`src/rtl/button_event_gen.sv`:
```
// button_event_gen: per-lane press/release/auto-repeat pulse generator for debounced buttons
module button_event_gen #(
    parameter int width = 1,
    parameter int hold_cycles = 25000000,
    parameter int repeat_cycles = 5000000,
    parameter int ctr_width = $clog2(hold_cycles > repeat_cycles ? hold_cycles : repeat_cycles) + 1
) (
    input  logic             clk,
    input  logic             rst,
    input  logic [width-1:0] debounced_signal,
    input  logic [width-1:0] repeat_en,
    output logic [width-1:0] press_pulse,
    output logic [width-1:0] release_pulse,
    output logic [width-1:0] repeat_pulse,
    output logic [width-1:0] held
);
    typedef enum logic [1:0] {IDLE, ARMED, REPEAT} state_t;

    localparam logic [ctr_width-1:0] hold_max = ctr_width'(hold_cycles - 1);
    localparam logic [ctr_width-1:0] rep_max = ctr_width'(repeat_cycles - 1);

    genvar i;
    generate
        for (i = 0; i < width; i++) begin : g_lane
            state_t state_q, state_d;
            logic [ctr_width-1:0] ctr_q, ctr_d;
            logic press_q, release_q, repeat_q, held_q;
            logic press_d, release_d, repeat_d, held_d;
            logic in, en;

            assign in = debounced_signal[i];
            assign en = repeat_en[i];
            assign press_pulse[i] = press_q;
            assign release_pulse[i] = release_q;
            assign repeat_pulse[i] = repeat_q;
            assign held[i] = held_q;

            // State, counter and registered outputs
            always_ff @(posedge clk) begin
                if (rst) begin
                    state_q   <= IDLE;
                    ctr_q     <= '0;
                    press_q   <= 1'b0;
                    release_q <= 1'b0;
                    repeat_q  <= 1'b0;
                    held_q    <= 1'b0;
                end else begin
                    state_q   <= state_d;
                    ctr_q     <= ctr_d;
                    press_q   <= press_d;
                    release_q <= release_d;
                    repeat_q  <= repeat_d;
                    held_q    <= held_d;
                end
            end

            // Next state and counter; ARMED saturates so a late repeat_en fires at once
            always_comb begin
                state_d = state_q;
                ctr_d = ctr_q;
                case (state_q)
                    IDLE: begin
                        state_d = in ? ARMED : IDLE;
                        ctr_d = '0;
                    end
                    ARMED: begin
                        state_d = !in ? IDLE : (en && ctr_q == hold_max) ? REPEAT : ARMED;
                        ctr_d = (!in || (en && ctr_q == hold_max)) ? '0
                              : (ctr_q == hold_max) ? ctr_q : ctr_q + 1'b1;
                    end
                    REPEAT: begin
                        state_d = in ? REPEAT : IDLE;
                        ctr_d = (!in || (en && ctr_q == rep_max)) ? '0
                              : !en ? ctr_q : ctr_q + 1'b1;
                    end
                    default: begin
                        state_d = IDLE;
                        ctr_d = '0;
                    end
                endcase
            end

            // Next values of the event pulses and the held level
            always_comb begin
                press_d = state_q == IDLE && in;
                release_d = state_q != IDLE && !in;
                repeat_d = in && en && ((state_q == ARMED && ctr_q == hold_max) ||
                                        (state_q == REPEAT && ctr_q == rep_max));
                held_d = state_d != IDLE;
            end
        end
    endgenerate
endmodule
```
`config.mk`:
```
export PLATFORM = ihp-sg13g2
export DESIGN_NAME = button_event_gen
export DESIGN_NICKNAME = d
export VERILOG_FILES = /design/src/rtl/button_event_gen.sv
export SDC_FILE = /design/constraint.sdc
export NUM_CORES = 1
export LEC_CHECK = 0
export BUFFER_PORTS_ARGS = -buffer_cell sg13g2_buf_2
export CAP_MARGIN = 5
export CORE_ASPECT_RATIO = 0.9
export CORE_UTILIZATION = 45
export DETAILED_ROUTE_END_ITERATION = 12
export PLACE_DENSITY = 0.65
export SYNTH_ARGS = -nofsm -noshare
export SYNTH_HDL_FRONTEND = slang
export SYNTH_SLANG_ARGS = --single-unit
```
`constraint.sdc`:
```
create_clock -name clk -period 1.4 [get_ports clk]
set_input_delay 0.42 -clock clk [delete_from_list [all_inputs] [get_ports clk]]
set_output_delay 0.42 -clock clk [all_outputs]
set_load 0.005 [all_outputs]
```
; ---- Word-level counts from Yosys, hierarchy flattened
; Index checks and enable logic that the tools add are counted.
[op_classes]
n_mux = 10
n_reduce_logical = 16
n_eq_ne = 6
n_addsub = 1
[ops]
columns = operator, n
row1 = two-way mux 26 bit, 4
row2 = one-hot mux 26 bit (2 select lines), 1
row3 = adder 26 x 1 -> 26 bit (second input constant), 1
row4 = == test 26 x 23 -> 1 bit (second input constant), 1
row5 = == test 26 x 25 -> 1 bit (second input constant), 1
row6 = logical AND 1 bit, 8
row7 = two-way mux 2 bit, 3
row8 = inequality test 3 bit (second input constant), 2
row9 = one-hot mux 2 bit (3 select lines), 1
row10 = nonzero test 2 bit, 2
row11 = logical OR 1 bit, 3
row12 = == test 2 x 1 -> 1 bit (second input constant), 1
row13 = == test 2 bit (second input constant), 1
row14 = logical NOT 2 bit, 1
row15 = AND reduction 2 bit, 1
row16 = logical NOT 1 bit, 1
row17 = two-way mux 1 bit, 1
[totals]
out_inout_bits = 4
elab_cells = 39
regBits = 32
in_bits = 4

; ---- Logic depth before layout (Yosys ltp)
; Gate-level depths: netlist (run 1).
[logic_depth]
depth_word = 6
mapped_depth = 7
mapped_depth_nobuf = 6

; ---- Worst setup path before layout (run 1)
; OpenSTA, ideal clock, no wires.
[synth_path]
kind = register -> register
start = register g_lane[0].ctr_q[1]
end = register g_lane[0].ctr_q[22]
t_required_ps = 1261
stages_incl_launch_ff = 8
path_buffers = 1
setup_ps = 139
setup_slack_ps = 75
synth_period_minus_slack_ps = 1325
arrival_ps = 1185
cell_sequence = dfrbpq_1 nand3_1 nor4_2 nand4_1 o21ai_1 buf_4 nor3_1 nor4_1
[synth_via]
elab_chain_cells = 5
elab_cells_between_ends = 15
classes_between = 1 x add/sub / 4 x eq/ne / 5 x mux / 5 x reduce/logical
[synth_rtl]
columns = element, line
row1 = "start, declared", 26  ; logic [ctr_width-1:0] ctr_q, ctr_d;
row2 = "start signal, assigned", 49  ; ctr_q <= ctr_d;
row3 = branches (longest 5 deep; another with adder 26 x 1 -> 26 bit), n/a
; Parallel ways; which one is timed is not known. The select of a mux whose other input is x is not followed.
; A chain may end at the register's enable or synchronous reset.

; ---- Worst setup path after layout (run 1)
[layout_path]
start = register g_lane[0].ctr_q[19]
end = register g_lane[0].ctr_q[19]
; Same word-level chain as after synthesis.

==> results of run 1 <==
-- repair_timing --
action,in CTS,in global routing
resized for setup,3,44
setup endpoints to repair,18,28
gates cloned,0,0
hold endpoints to repair,0,0
pin swaps,6,25
setup buffers,3,9
-- cells by family after synthesis --
logic type | Yosys count
AND/OR/NAND/NOR | 117
AO/OA/AOI/OAI | 39
flip-flops | 32
buffers and inverters | 13
XOR/XNOR | 9
multiplexers | 1
other | 1
-- state kept, by name, summed over array words and instances (netlist names) --
register	count
g_lane.ctr_q	26
g_lane.state_q	2
held	1
press_pulse	1
release_pulse	1
repeat_pulse	1
-- report_power, final --
group / internal (W) / total, W / switching, W
registers: 0.00124 / 0.00124 / 0.00000102
logic: 0.0000188 / 0.0000508 / 0.0000320
clock network: 0.000234 / 0.000438 / 0.000204
-- layer usage --
layer	part of all wire	GRT usage	routed length, um
Metal5	0	0	0
Metal4	0.052	0	346
Metal3	0.42	0.103	2780
Metal2	0.53	0.159	3550
-- placed cells by master (no fill, tap or decap), types with 2 or more instances in the layout --
cell / netlist / routed
nand4_1: 9 / 9
nor3_2: 0 / 4
and3_1: 3 / 2
or3_1: 5 / 5
buf_8: 1 / 5
buf_1: 2 / 57
nor2b_1: 4 / 4
and4_2: 2 / 2
nor2_2: 0 / 2
dfrbpq_1: 32 / 26
and4_1: 2 / 2
or2_2: 2 / 2
inv_1: 7 / 7
nand2b_1: 8 / 8
nand3b_1: 3 / 3
or3_2: 2 / 2
nand3_1: 10 / 10
and2_1: 7 / 7
or4_1: 2 / 2
nor2_1: 23 / 21
nor4_1: 8 / 3
nor4_2: 2 / 7
o21ai_1: 14 / 14
buf_4: 3 / 10
buf_2: 0 / 23
xnor2_1: 9 / 9
a21oi_1: 22 / 20
dfrbpq_2: 0 / 6
nand2_2: 0 / 2
nand2_1: 12 / 10
nor2b_2: 2 / 2
nor3_1: 9 / 5
tiehi: 1 / 32
a21oi_2: 1 / 3
-- critical path, delay by kind of cell (launching register included) --
kind / cells / cell delay (ns)
buffers and inverters: 2 / 0.20
AND/OR/NAND/NOR: 5 / 0.74
flip-flops: 1 / 0.19
AO/OA/AOI/OAI: 1 / 0.13
-- through the flow --
| step | util | area [sq um] |
|---|---|---|
| after floorplan | - | 3590 |
| after global placement | 0.567 | 4080 |
| after detailed placement | 0.567 | 4080 |
| after CTS | 0.589 | 4240 |
| after global routing | 0.627 | 4520 |
| final | 0.627 | 4520 |
-- how the worst max path moves through the flow --
stage | start | end | slack [ns] | cells past startpoint
finish | g_lane[0].ctr_q[19]$_SDFFE_PP0P_ | g_lane[0].ctr_q[19]$_SDFFE_PP0P_ | -0.01 | 8
global route | g_lane[0].ctr_q[0]$_SDFFE_PP0P_ | g_lane[0].ctr_q[18]$_SDFFE_PP0P_ | -0.1 | 9
global placement | repeat_en | g_lane[0].ctr_q[8]$_SDFFE_PP0P_ | -0.15 | 7
CTS | g_lane[0].ctr_q[5]$_SDFFE_PP0P_ | g_lane[0].ctr_q[19]$_SDFFE_PP0P_ | 0.006 | 8
floorplan | g_lane[0].ctr_q[1]$_SDFFE_PP0P_ | g_lane[0].ctr_q[22]$_SDFFE_PP0P_ | 0.08 | 7
detailed placement | repeat_en | g_lane[0].ctr_q[14]$_SDFFE_PP0P_ | -0.15 | 7
-- final cells by class --
class	count	area, sq um
Clock buffer	9	131
Timing Repair Buffer	86	755
Tie cell	32	232
Fill cell	386	2690
Inverter	7	38.1
Sequential cell	32	1580
Multi-Input combinational cell	166	1780
==> reports/qor.txt, run 1 <==
status = complete, but fails checks
failing checks = negative setup slack
max frequency = 707 MHz
main combinational cell family by area after synthesis = simple AND/OR/NAND/NOR gates
IO Count = 8
max-fanout violation count = 0
Tap Cells = 0
total grt overflow = 0
type of element capturing the critical path = flop
Synth top area share = 0.466
number of nets with antenna violations after routing = 0
Primary FF master, synth = dfrbpq_1
hold endpoint = release_pulse$_SDFF_PP0_
share of post-route cells with drive strength above 1 = 0.217
via/cell ratio = 5.60
yosys warns = 1
number of global-route vias before repair = 1,801
Final WS setup = -0.0136 ns
reg2reg end = g_lane[0].ctr_q[19]$_SDFFE_PP0P_
Initial DRC Count = 129
clk_skew = 0.00549 ns
clock buffer count from CTS = 9
Die Y-Extent = 117 um
1st-pass router iterations = 4
CTS tree = done
FF-to-FF Start = g_lane[0].ctr_q[19]$_SDFFE_PP0P_
most common cell in the netlist = dfrbpq_1
die footprint = 14,800 sq um
worst slew pin tran = 0.268 ns
CTS root buffer = buf_4
setup TNS = -0.0136 ns
XOR/XNOR share of the synthesized area = 0.0388
Tcrit/Tclk final = 1.01
Port-buffer cells = 7
placed cells = 311
register area share after synthesis = 0.466
Via Count = 1,858
Post-Place Worst Slack = -0.154 ns
fin nets = 338
initial core utilization = 0.468
Synth Register Bits = 32
n_diodes = 0
Reg2Reg Setup Slack = -0.01 ns
gr usage total = 0.0639
cell count after synthesis = 212
DRC viols = 0
mux contribution to synthesized area = 0.00539
CTS max path bufs = 2
max cap viols = 0
top cells by area, synth = dfrbpq_1 (47%), a21oi_1 (5.9%), nor2_1 (5.0%), xnor2_1 (3.9%), o21ai_1 (3.8%)
Die X = 126 um
Tmin final = 1.41 ns
first-pass GRT wire length = 10,500 um
Netlist Area Pre-Place = 3370 sq um
Core ar. = 7200 sq um
Netlist cell types = 34
required time worst endpoint = 1.47 ns
Hold Crit Depth = 2
wire per inst = 20.1 um
post-route insts no fill = 332
Slew headroom = 0.893
Hold Path Origin = rst
PnR Total Power = 0.00173 W
crit path cell chain = buf_8 > nand4_1 > or3_1 > nor4_2 > a221oi_1 > buf_8 > and3_1 > nor4_2
critical path data arrival time = 1.49 ns
Final Hold Violating Endpoints = 0
RSZ-0062 raised after global routing = true
leakage = 187 nW
CTS sink cnt = 32
post-synthesis simple-gate area fraction = 0.344
P&R area growth vs syn = 34.1%
Pwr Density = 384 nW/um^2
final WL = 6680 um
antenna violations before repair = 0
cts hold-fix bufs = 0
largest net degree at the start of global routing = 9
Worst Path Max Fanout = 8
clock slew at reported path FFs = 0.03 ns
Placer Congestion = 0.470
CP max stage cell = or3_1
row cnt = 21
worst reg2reg path depth = 8
CP max stage delay = 0.20 ns
syn_area_per_cell = 15.9 sq um
critical path class = reg -> reg
type of the worst min-delay path = in -> reg
fin. max-slew vios = 0
worst hold slack = 0.334 ns
most frequent cells after synthesis = dfrbpq_1 (32), nor2_1 (23), a21oi_1 (22)
leading area contributor after synthesis = dfrbpq_1
final number of setup-violating endpoints = 1
DPL Wire Length = 4880 um
Skew-Pair Late Insertion Delay = 0.22 ns
Worst Setup Start Kind = flop
VDD IR-drop max = 2.56 mV
compound-cell area share of the yosys netlist = 0.109
H-tree lvl count = 3
Note: power is estimated with default switching activity, not from simulation.
==> run 2, diff against run 1 <==
==> constraint.sdc (replaced) <==
create_clock -name clk -period 1.2 [get_ports clk]
set_input_delay 0.36 -clock clk [delete_from_list [all_inputs] [get_ports clk]]
set_output_delay 0.36 -clock clk [all_outputs]
set_load 0.005 [all_outputs]
==> reports/qor.txt, run 2 (synthesis results as in run 1) <==
status = complete, but fails checks (unchanged)
failing checks = negative setup slack (unchanged)
required time worst endpoint = 1.30 ns (was 1.47 ns)
Initial DRC Count = 85 (was 129)
wire per inst = 19.6 um (was 20.1 um)
row cnt = 21 (unchanged)
CP max stage delay = 0.19 ns (was 0.20 ns)
clock slew at reported path FFs = 0.04 ns (was 0.03 ns)
DRC viols = 0 (unchanged)
final instance area = 4790 sq um (was 4520 sq um)
most frequent cells in the layout = buf_1 (80), tiehi (32), dfrbpq_1 (22), buf_2 (22), nor2_1 (15) (was buf_1 (57), tiehi (32), dfrbpq_1 (26), buf_2 (23), nor2_1 (21))
biggest regs = g_lane.ctr_q (26), g_lane.state_q (2) (unchanged)
share of post-route cells with drive strength above 1 = 0.258 (was 0.217)
Hold Crit Depth = 2 (unchanged)
Biggest register = g_lane.ctr_q (unchanged)
type of element capturing the critical path = flop (unchanged)
worst reg2reg path depth = 13 (was 8)
final WL = 7000 um (was 6680 um)
1st-pass router iterations = 4 (unchanged)
Pwr Density = 440 nW/um^2 (was 384 nW/um^2)
max frequency = 736 MHz (was 707 MHz)
max reg flops = 26 (unchanged)
DPL Wire Length = 5040 um (was 4880 um)
CTS max path bufs = 2 (unchanged)
fillcell total = 394 (was 386)
fin nets = 357 (was 338)
gr usage total = 0.0667 (was 0.0639)
H-tree lvl count = 3 (unchanged)
Hold Path Origin = rst (unchanged)
Tap Cells = 0 (unchanged)
Via Count = 1,886 (was 1,858)
P&R area growth vs syn = 42.3% (was 34.1%)
critical path data arrival time = 1.46 ns (was 1.49 ns)
total grt overflow = 0 (unchanged)
Die Y-Extent = 117 um (unchanged)
clk_skew = 0.00739 ns (was 0.00549 ns)
CP dominant cell by count = buf_1
combinational share of power = 0.029 (about the same)
Worst Path Buf+Inv = 10 (was 2)
via/cell ratio = 5.28 (was 5.60)
max cap viols = 0 (unchanged)
clock power share = 0.282 (was 0.253)
type of the worst min-delay path = in -> reg (unchanged)
RSZ-0062 raised after global routing = true (unchanged)
placed cell areas = 4260 sq um (was 4080 sq um)
reg2reg end = g_lane[0].ctr_q[5]$_SDFFE_PP0P_ (was g_lane[0].ctr_q[19]$_SDFFE_PP0P_)
final number of setup-violating endpoints = 29 (was 1)
crit path cell chain = buf_1 > buf_1 > buf_1 > buf_1 > buf_1 > buf_1 > buf_1 > buf_1 > buf_1 > buf_2 > nand3_1 > or3_1 > a21oi_1 (was buf_8 > nand4_1 > or3_1 > nor4_2 > a221oi_1 > buf_8 > and3_1 > nor4_2)
number of global-route vias before repair = 1,883 (was 1,801)
Slew headroom = 0.909 (was 0.893)
die footprint = 14,800 sq um (unchanged)
Core ar. = 7200 sq um (unchanged)
largest net degree at the start of global routing = 9 (unchanged)
critical path class = reg -> reg (unchanged)
FF-to-FF Start = g_lane[0].ctr_q[3]$_SDFFE_PP0P_ (was g_lane[0].ctr_q[19]$_SDFFE_PP0P_)
Worst Setup Start Kind = flop (unchanged)
Final WS setup = -0.159 ns (was -0.0136 ns)
initial core utilization = 0.468 (unchanged)
worst slew pin tran = 0.229 ns (was 0.268 ns)
Placer Congestion = 0.492 (was 0.470)
final core occ = 0.665 (was 0.627)
first-pass GRT wire length = 11,100 um (was 10,500 um)
Internal Pwr Total = 0.00180 W (was 0.00150 W)
Worst Path Max Fanout = 4 (was 8)
Top Family by Delay on Critical Path = buffers and inverters (was simple AND/OR/NAND/NOR gates)
clock buffer count from CTS = 9 (unchanged)
commonest non-fill, non-tap cell in the layout = buf_1 (unchanged)
leakage = 168 nW (was 187 nW)
Final Hold Violating Endpoints = 0 (unchanged)
Die X = 126 um (unchanged)
fin. max-slew vios = 0 (unchanged)
switching share of power = 0.144 (was 0.137)
number of nets with antenna violations after routing = 0 (unchanged)
share of total power in sequential cells = 0.689 (was 0.718)
max-fanout violation count = 0 (unchanged)
Tcrit/Tclk final = 1.13 (was 1.01)
Net Sw Power = 0.000304 W (was 0.000237 W)
CTS root buffer = buf_4 (unchanged)
hold endpoint = release_pulse$_SDFF_PP0_ (unchanged)
IO Count = 8 (unchanged)
Port-buffer cells = 7 (unchanged)
n_diodes = 0 (unchanged)
CP max stage cell = dfrbpq_1 (was or3_1)
PnR Total Power = 0.00211 W (was 0.00173 W)
Skew-Pair Late Insertion Delay = 0.23 ns (was 0.22 ns)
CTS tree = done (unchanged)
antenna violations before repair = 0 (unchanged)
worst hold slack = 0.275 ns (was 0.334 ns)
VDD IR-drop max = 4.76 mV (was 2.56 mV)
CTS sink cnt = 32 (unchanged)
Tmin final = 1.36 ns (was 1.41 ns)
Reg2Reg Setup Slack = -0.16 ns (was -0.01 ns)
-- run 2: cell types whose count changed in the layout (fill, tap and decap cells not counted), moves of 2 or more --
cell      delta
buf_4        +2
dfrbpq_1     -4
a21oi_1      -6
dfrbpq_2     +4
nor2_2       +6
a21oi_2      +6
nor2_1       -6
buf_1       +23
-- run 2: cell type report --
type                       instances  area (sq um)  area share
sequential                        32          1590       0.331
clock buffer                      15           174      0.0363
multi-input combinational        166          1840       0.384
tie                               32           232      0.0485
timing repair buffer             105           922       0.192
inverter                           7          38.1     0.00795
-- run 2: power groups by stage --
| stage | Sequential, W | Combinational (W) | Clock [W] |
|---|---|---|---|
| 2_1_floorplan | 0.00147 | 0.0000319 | 0 |
| 3_3_place_gp | 0.00147 | 0.0000536 | 0 |
| 3_5_place_dp | 0.00147 | 0.0000541 | 0 |
| 4_1_cts | 0.00145 | 0.0000562 | 0.000613 |
| 5_1_grt | 0.00145 | 0.0000687 | 0.000659 |
| 6_report | 0.00145 | 0.0000611 | 0.000594 |
-- run 2: how the worst max path moves through the flow --
stage                                     from                               end  slack (ns)  depth (start not counted)
6_report       g_lane[0].ctr_q[3]$_SDFFE_PP0P_   g_lane[0].ctr_q[5]$_SDFFE_PP0P_       -0.16                         13
5_1_grt        g_lane[0].ctr_q[3]$_SDFFE_PP0P_   g_lane[0].ctr_q[5]$_SDFFE_PP0P_       -0.25                         13
4_1_cts        g_lane[0].ctr_q[3]$_SDFFE_PP0P_  g_lane[0].ctr_q[18]$_SDFFE_PP0P_        -0.1                          8
3_5_place_dp                         repeat_en  g_lane[0].ctr_q[14]$_SDFFE_PP0P_       -0.18                          9
3_3_place_gp                         repeat_en  g_lane[0].ctr_q[14]$_SDFFE_PP0P_       -0.13                          9
2_1_floorplan  g_lane[0].ctr_q[2]$_SDFFE_PP0P_  g_lane[0].ctr_q[18]$_SDFFE_PP0P_       -0.08                          6
-- run 2: through the flow --
step                      worst slack, ns  std cells  TNS [ns]
after floorplan                   -0.0760        243    -0.730
after global placement             -0.129        325     -2.52
after detailed placement           -0.182        325     -3.79
after CTS                         -0.0978        350     -1.86
after global routing               -0.249        357     -5.17
final                              -0.159        357     -2.28
-- run 2: metal layers --
metal   track usage  routed length (um)
Metal4     0.000636                 195
Metal3        0.100                2690
Metal5            0                   0
Metal2        0.175                4120
-- run 2: repair_timing --
item / in CTS / in global routing
setup endpoints to repair: 29 / 29
hold buffers: 0 / 0
pin swaps: 16 / 14
gates resized for setup: 21 / 25
setup buffers: 10 / 9
==> run 3, diff against run 2 <==
--- a/config.mk
+++ b/config.mk
@@ -8,9 +8,9 @@
 export BUFFER_PORTS_ARGS = -buffer_cell sg13g2_buf_2
 export CAP_MARGIN = 5
 export CORE_ASPECT_RATIO = 0.9
-export CORE_UTILIZATION = 45
+export CORE_UTILIZATION = 55
 export DETAILED_ROUTE_END_ITERATION = 12
-export PLACE_DENSITY = 0.65
+export PLACE_DENSITY = 0.77
 export SYNTH_ARGS = -nofsm -noshare
 export SYNTH_HDL_FRONTEND = slang
 export SYNTH_SLANG_ARGS = --single-unit
==> reports/qor.txt, run 3 (synthesis results as in run 1) <==
final WL = 6960 um (was 7000 um)
max reg flops = 26 (unchanged)
Net Sw Power = 0.000300 W (was 0.000304 W)
clock buffer count from CTS = 9 (unchanged)
biggest regs = g_lane.ctr_q (26), g_lane.state_q (2) (unchanged)
Skew-Pair Late Insertion Delay = 0.22 ns (was 0.23 ns)
leakage = 94.8 nW (was 168 nW)
via/cell ratio = 5.59 (was 5.28)
Final Hold Violating Endpoints = 0 (unchanged)
DPL Wire Length = 4810 um (was 5040 um)
PnR Total Power = 0.00210 W (was 0.00211 W)
switching share of power = 0.143 (was 0.144)
share of post-route cells with drive strength above 1 = 0.252 (was 0.258)
Metal3 wire length = 2700 um (was 2690 um)
Pwr Density = 439 nW/um^2 (was 440 nW/um^2)
fin nets = 353 (was 357)
max-fanout violation count = 0 (unchanged)
P&R area growth vs syn = 42.0% (was 42.3%)
Worst Path Max Fanout = 4 (unchanged)
Tmin final = 1.36 ns (about the same)
Die X = 117 um (was 126 um)
number of global-route vias before repair = 1,910 (was 1,883)
GR Util Metal3 = 0.113 (was 0.100)
critical path class = reg -> reg (unchanged)
max cap viols = 0 (unchanged)
most frequent cells in the layout = buf_1 (81), tiehi (32), dfrbpq_1 (23), buf_2 (17), nor2_1 (16) (was buf_1 (80), tiehi (32), dfrbpq_1 (22), buf_2 (22), nor2_1 (15))
Post-Place Worst Slack = -0.198 ns (was -0.182 ns)
Placer Congestion = 0.456 (was 0.492)
Final WS setup = -0.163 ns (was -0.159 ns)
Via Count = 1,974 (was 1,886)
Core ar. = 5890 sq um (was 7200 sq um)
fin. max-slew vios = 0 (unchanged)
register area = 1580 sq um (was 1590 sq um)
clock slew at reported path FFs = 0.04 ns (about the same)
Port-buffer cells = 7 (unchanged)
antenna violations before repair = 0 (unchanged)
total grt overflow = 0 (unchanged)
Biggest register = g_lane.ctr_q (unchanged)
fillcell total = 248 (was 394)
RSZ-0062 raised after global routing = true (unchanged)
type of element capturing the critical path = flop (unchanged)
critical path data arrival time = 1.46 ns (about the same)
Metal4 Usage GRT = 0.00110 (was 0.000636)
DRC viols = 0 (unchanged)
1st-pass router iterations = 4 (unchanged)
commonest non-fill, non-tap cell in the layout = buf_1 (unchanged)
number of nets with antenna violations after routing = 0 (unchanged)
status = complete, but fails checks (unchanged)
Slew headroom = 0.905 (was 0.909)
IO Count = 8 (unchanged)
largest net degree at the start of global routing = 9 (unchanged)
initial core utilization = 0.571 (was 0.468)
wire per inst = 19.7 um (was 19.6 um)
n_diodes = 0 (unchanged)
placed cells = 318 (was 325)
final number of setup-violating endpoints = 28 (was 29)
worst slew pin tran = 0.237 ns (was 0.229 ns)
VDD IR-drop max = 5.51 mV (was 4.76 mV)
post-route insts no fill = 353 (was 357)
wl on Metal2 = 3820 um (was 4120 um)
Tap Cells = 0 (unchanged)
required time worst endpoint = 1.29 ns (was 1.30 ns)
first-pass GRT wire length = 10,900 um (was 11,100 um)
CTS max path bufs = 2 (unchanged)
combinational share of power = 0.029 (about the same)
Die Y-Extent = 109 um (was 117 um)
clk_skew = 0.00359 ns (was 0.00739 ns)
Internal Pwr Total = 0.00180 W (about the same)
cts hold-fix bufs = 0 (unchanged)
Tcrit/Tclk final = 1.14 (was 1.13)
worst hold slack = 0.276 ns (was 0.275 ns)
CTS sink cnt = 32 (unchanged)
row cnt = 19 (was 21)
Metal4 wire length = 432 um (was 195 um)
Metal2 global-route usage = 0.197 (was 0.175)
type of the worst min-delay path = in -> reg (unchanged)
gr usage total = 0.0750 (was 0.0667)
H-tree lvl count = 3 (unchanged)
clock power share = 0.281 (was 0.282)
area of the multi-input gates = 1880 sq um (was 1840 sq um)
final core occ = 0.811 (was 0.665)
CTS root buffer = buf_4 (unchanged)
failing checks = negative setup slack (unchanged)
max frequency = 734 MHz (was 736 MHz)
die footprint = 12,800 sq um (was 14,800 sq um)
CTS tree = done (unchanged)
share of total power in sequential cells = 0.691 (was 0.689)
Initial DRC Count = 90 (was 85)
Worst Setup Start Kind = flop (unchanged)
GRT Max-Usage Layer = Metal2 (unchanged)
-- run 3: worst max-delay path, cell delays in order (launching register included) --
cell and delay, ns:
dfrbpq_2 0.20, and4_2 0.19, and4_2 0.19, nand4_1 0.18, buf_1 0.12, a21oi_2 0.10, buf_2 0.12, or3_1 0.08
a21oi_1 0.06
-- run 3: layout make-up --
type	instances	area share
flip-flops and latches	32	0.331
inverters	7	0.00797
clock buffers	15	0.0364
tie cells	32	0.0486
multi-input cells	166	0.393
repair buffers	101	0.183
-- run 3: routing by layer --
metal / share of wire / vias up
Metal2: 0.55 / 873
Metal3: 0.39 / 72
Metal4: 0.062 / 0
Metal5: 0 / -
Metal1: - / 1029
-- run 3: worst paths after layout --
| check | startpoint | to | slack, ns | cells after the start |
|---|---|---|---|---|
| max reg2reg | g_lane[0].ctr_q[21]$_SDFFE_PP0P_ | g_lane[0].ctr_q[3]$_SDFFE_PP0P_ | -0.16 | 8 |
| min | rst | release_pulse$_SDFF_PP0_ | 0.28 | 2 |
| min reg2reg | g_lane[0].state_q[1]$_SDFF_PP0_ | held$_SDFF_PP0_ | 0.36 | 1 |
| max | g_lane[0].ctr_q[21]$_SDFFE_PP0P_ | g_lane[0].ctr_q[3]$_SDFFE_PP0P_ | -0.16 | 8 |
-- run 3: power groups by stage --
stage / clock (W) / combinational [W] / sequential, W
CTS: 0.000606 / 0.0000541 / 0.00145
detailed placement: 0 / 0.0000524 / 0.00147
global route: 0.000679 / 0.0000669 / 0.00145
floorplan: 0 / 0.0000319 / 0.00147
finish: 0.000590 / 0.0000603 / 0.00145
global placement: 0 / 0.0000513 / 0.00147
-- run 3: through the flow --
| step | setup TNS [ns] | instance area [sq um] |
|---|---|---|
| 3_3_place_gp | -2.65 | 4170 |
| 6_report | -3.25 | 4780 |
| 5_1_grt | -6.29 | 4780 |
| 3_5_place_dp | -3.98 | 4170 |
| 2_1_floorplan | -0.730 | 3610 |
| 4_1_cts | -1.70 | 4530 |
-- run 3: repair_timing --
action                                  4_1_cts  5_1_grt
resized for setup                            19       28
pin swaps                                    24       24
endpoints found under the setup margin       28       29
setup buffers                                15        7
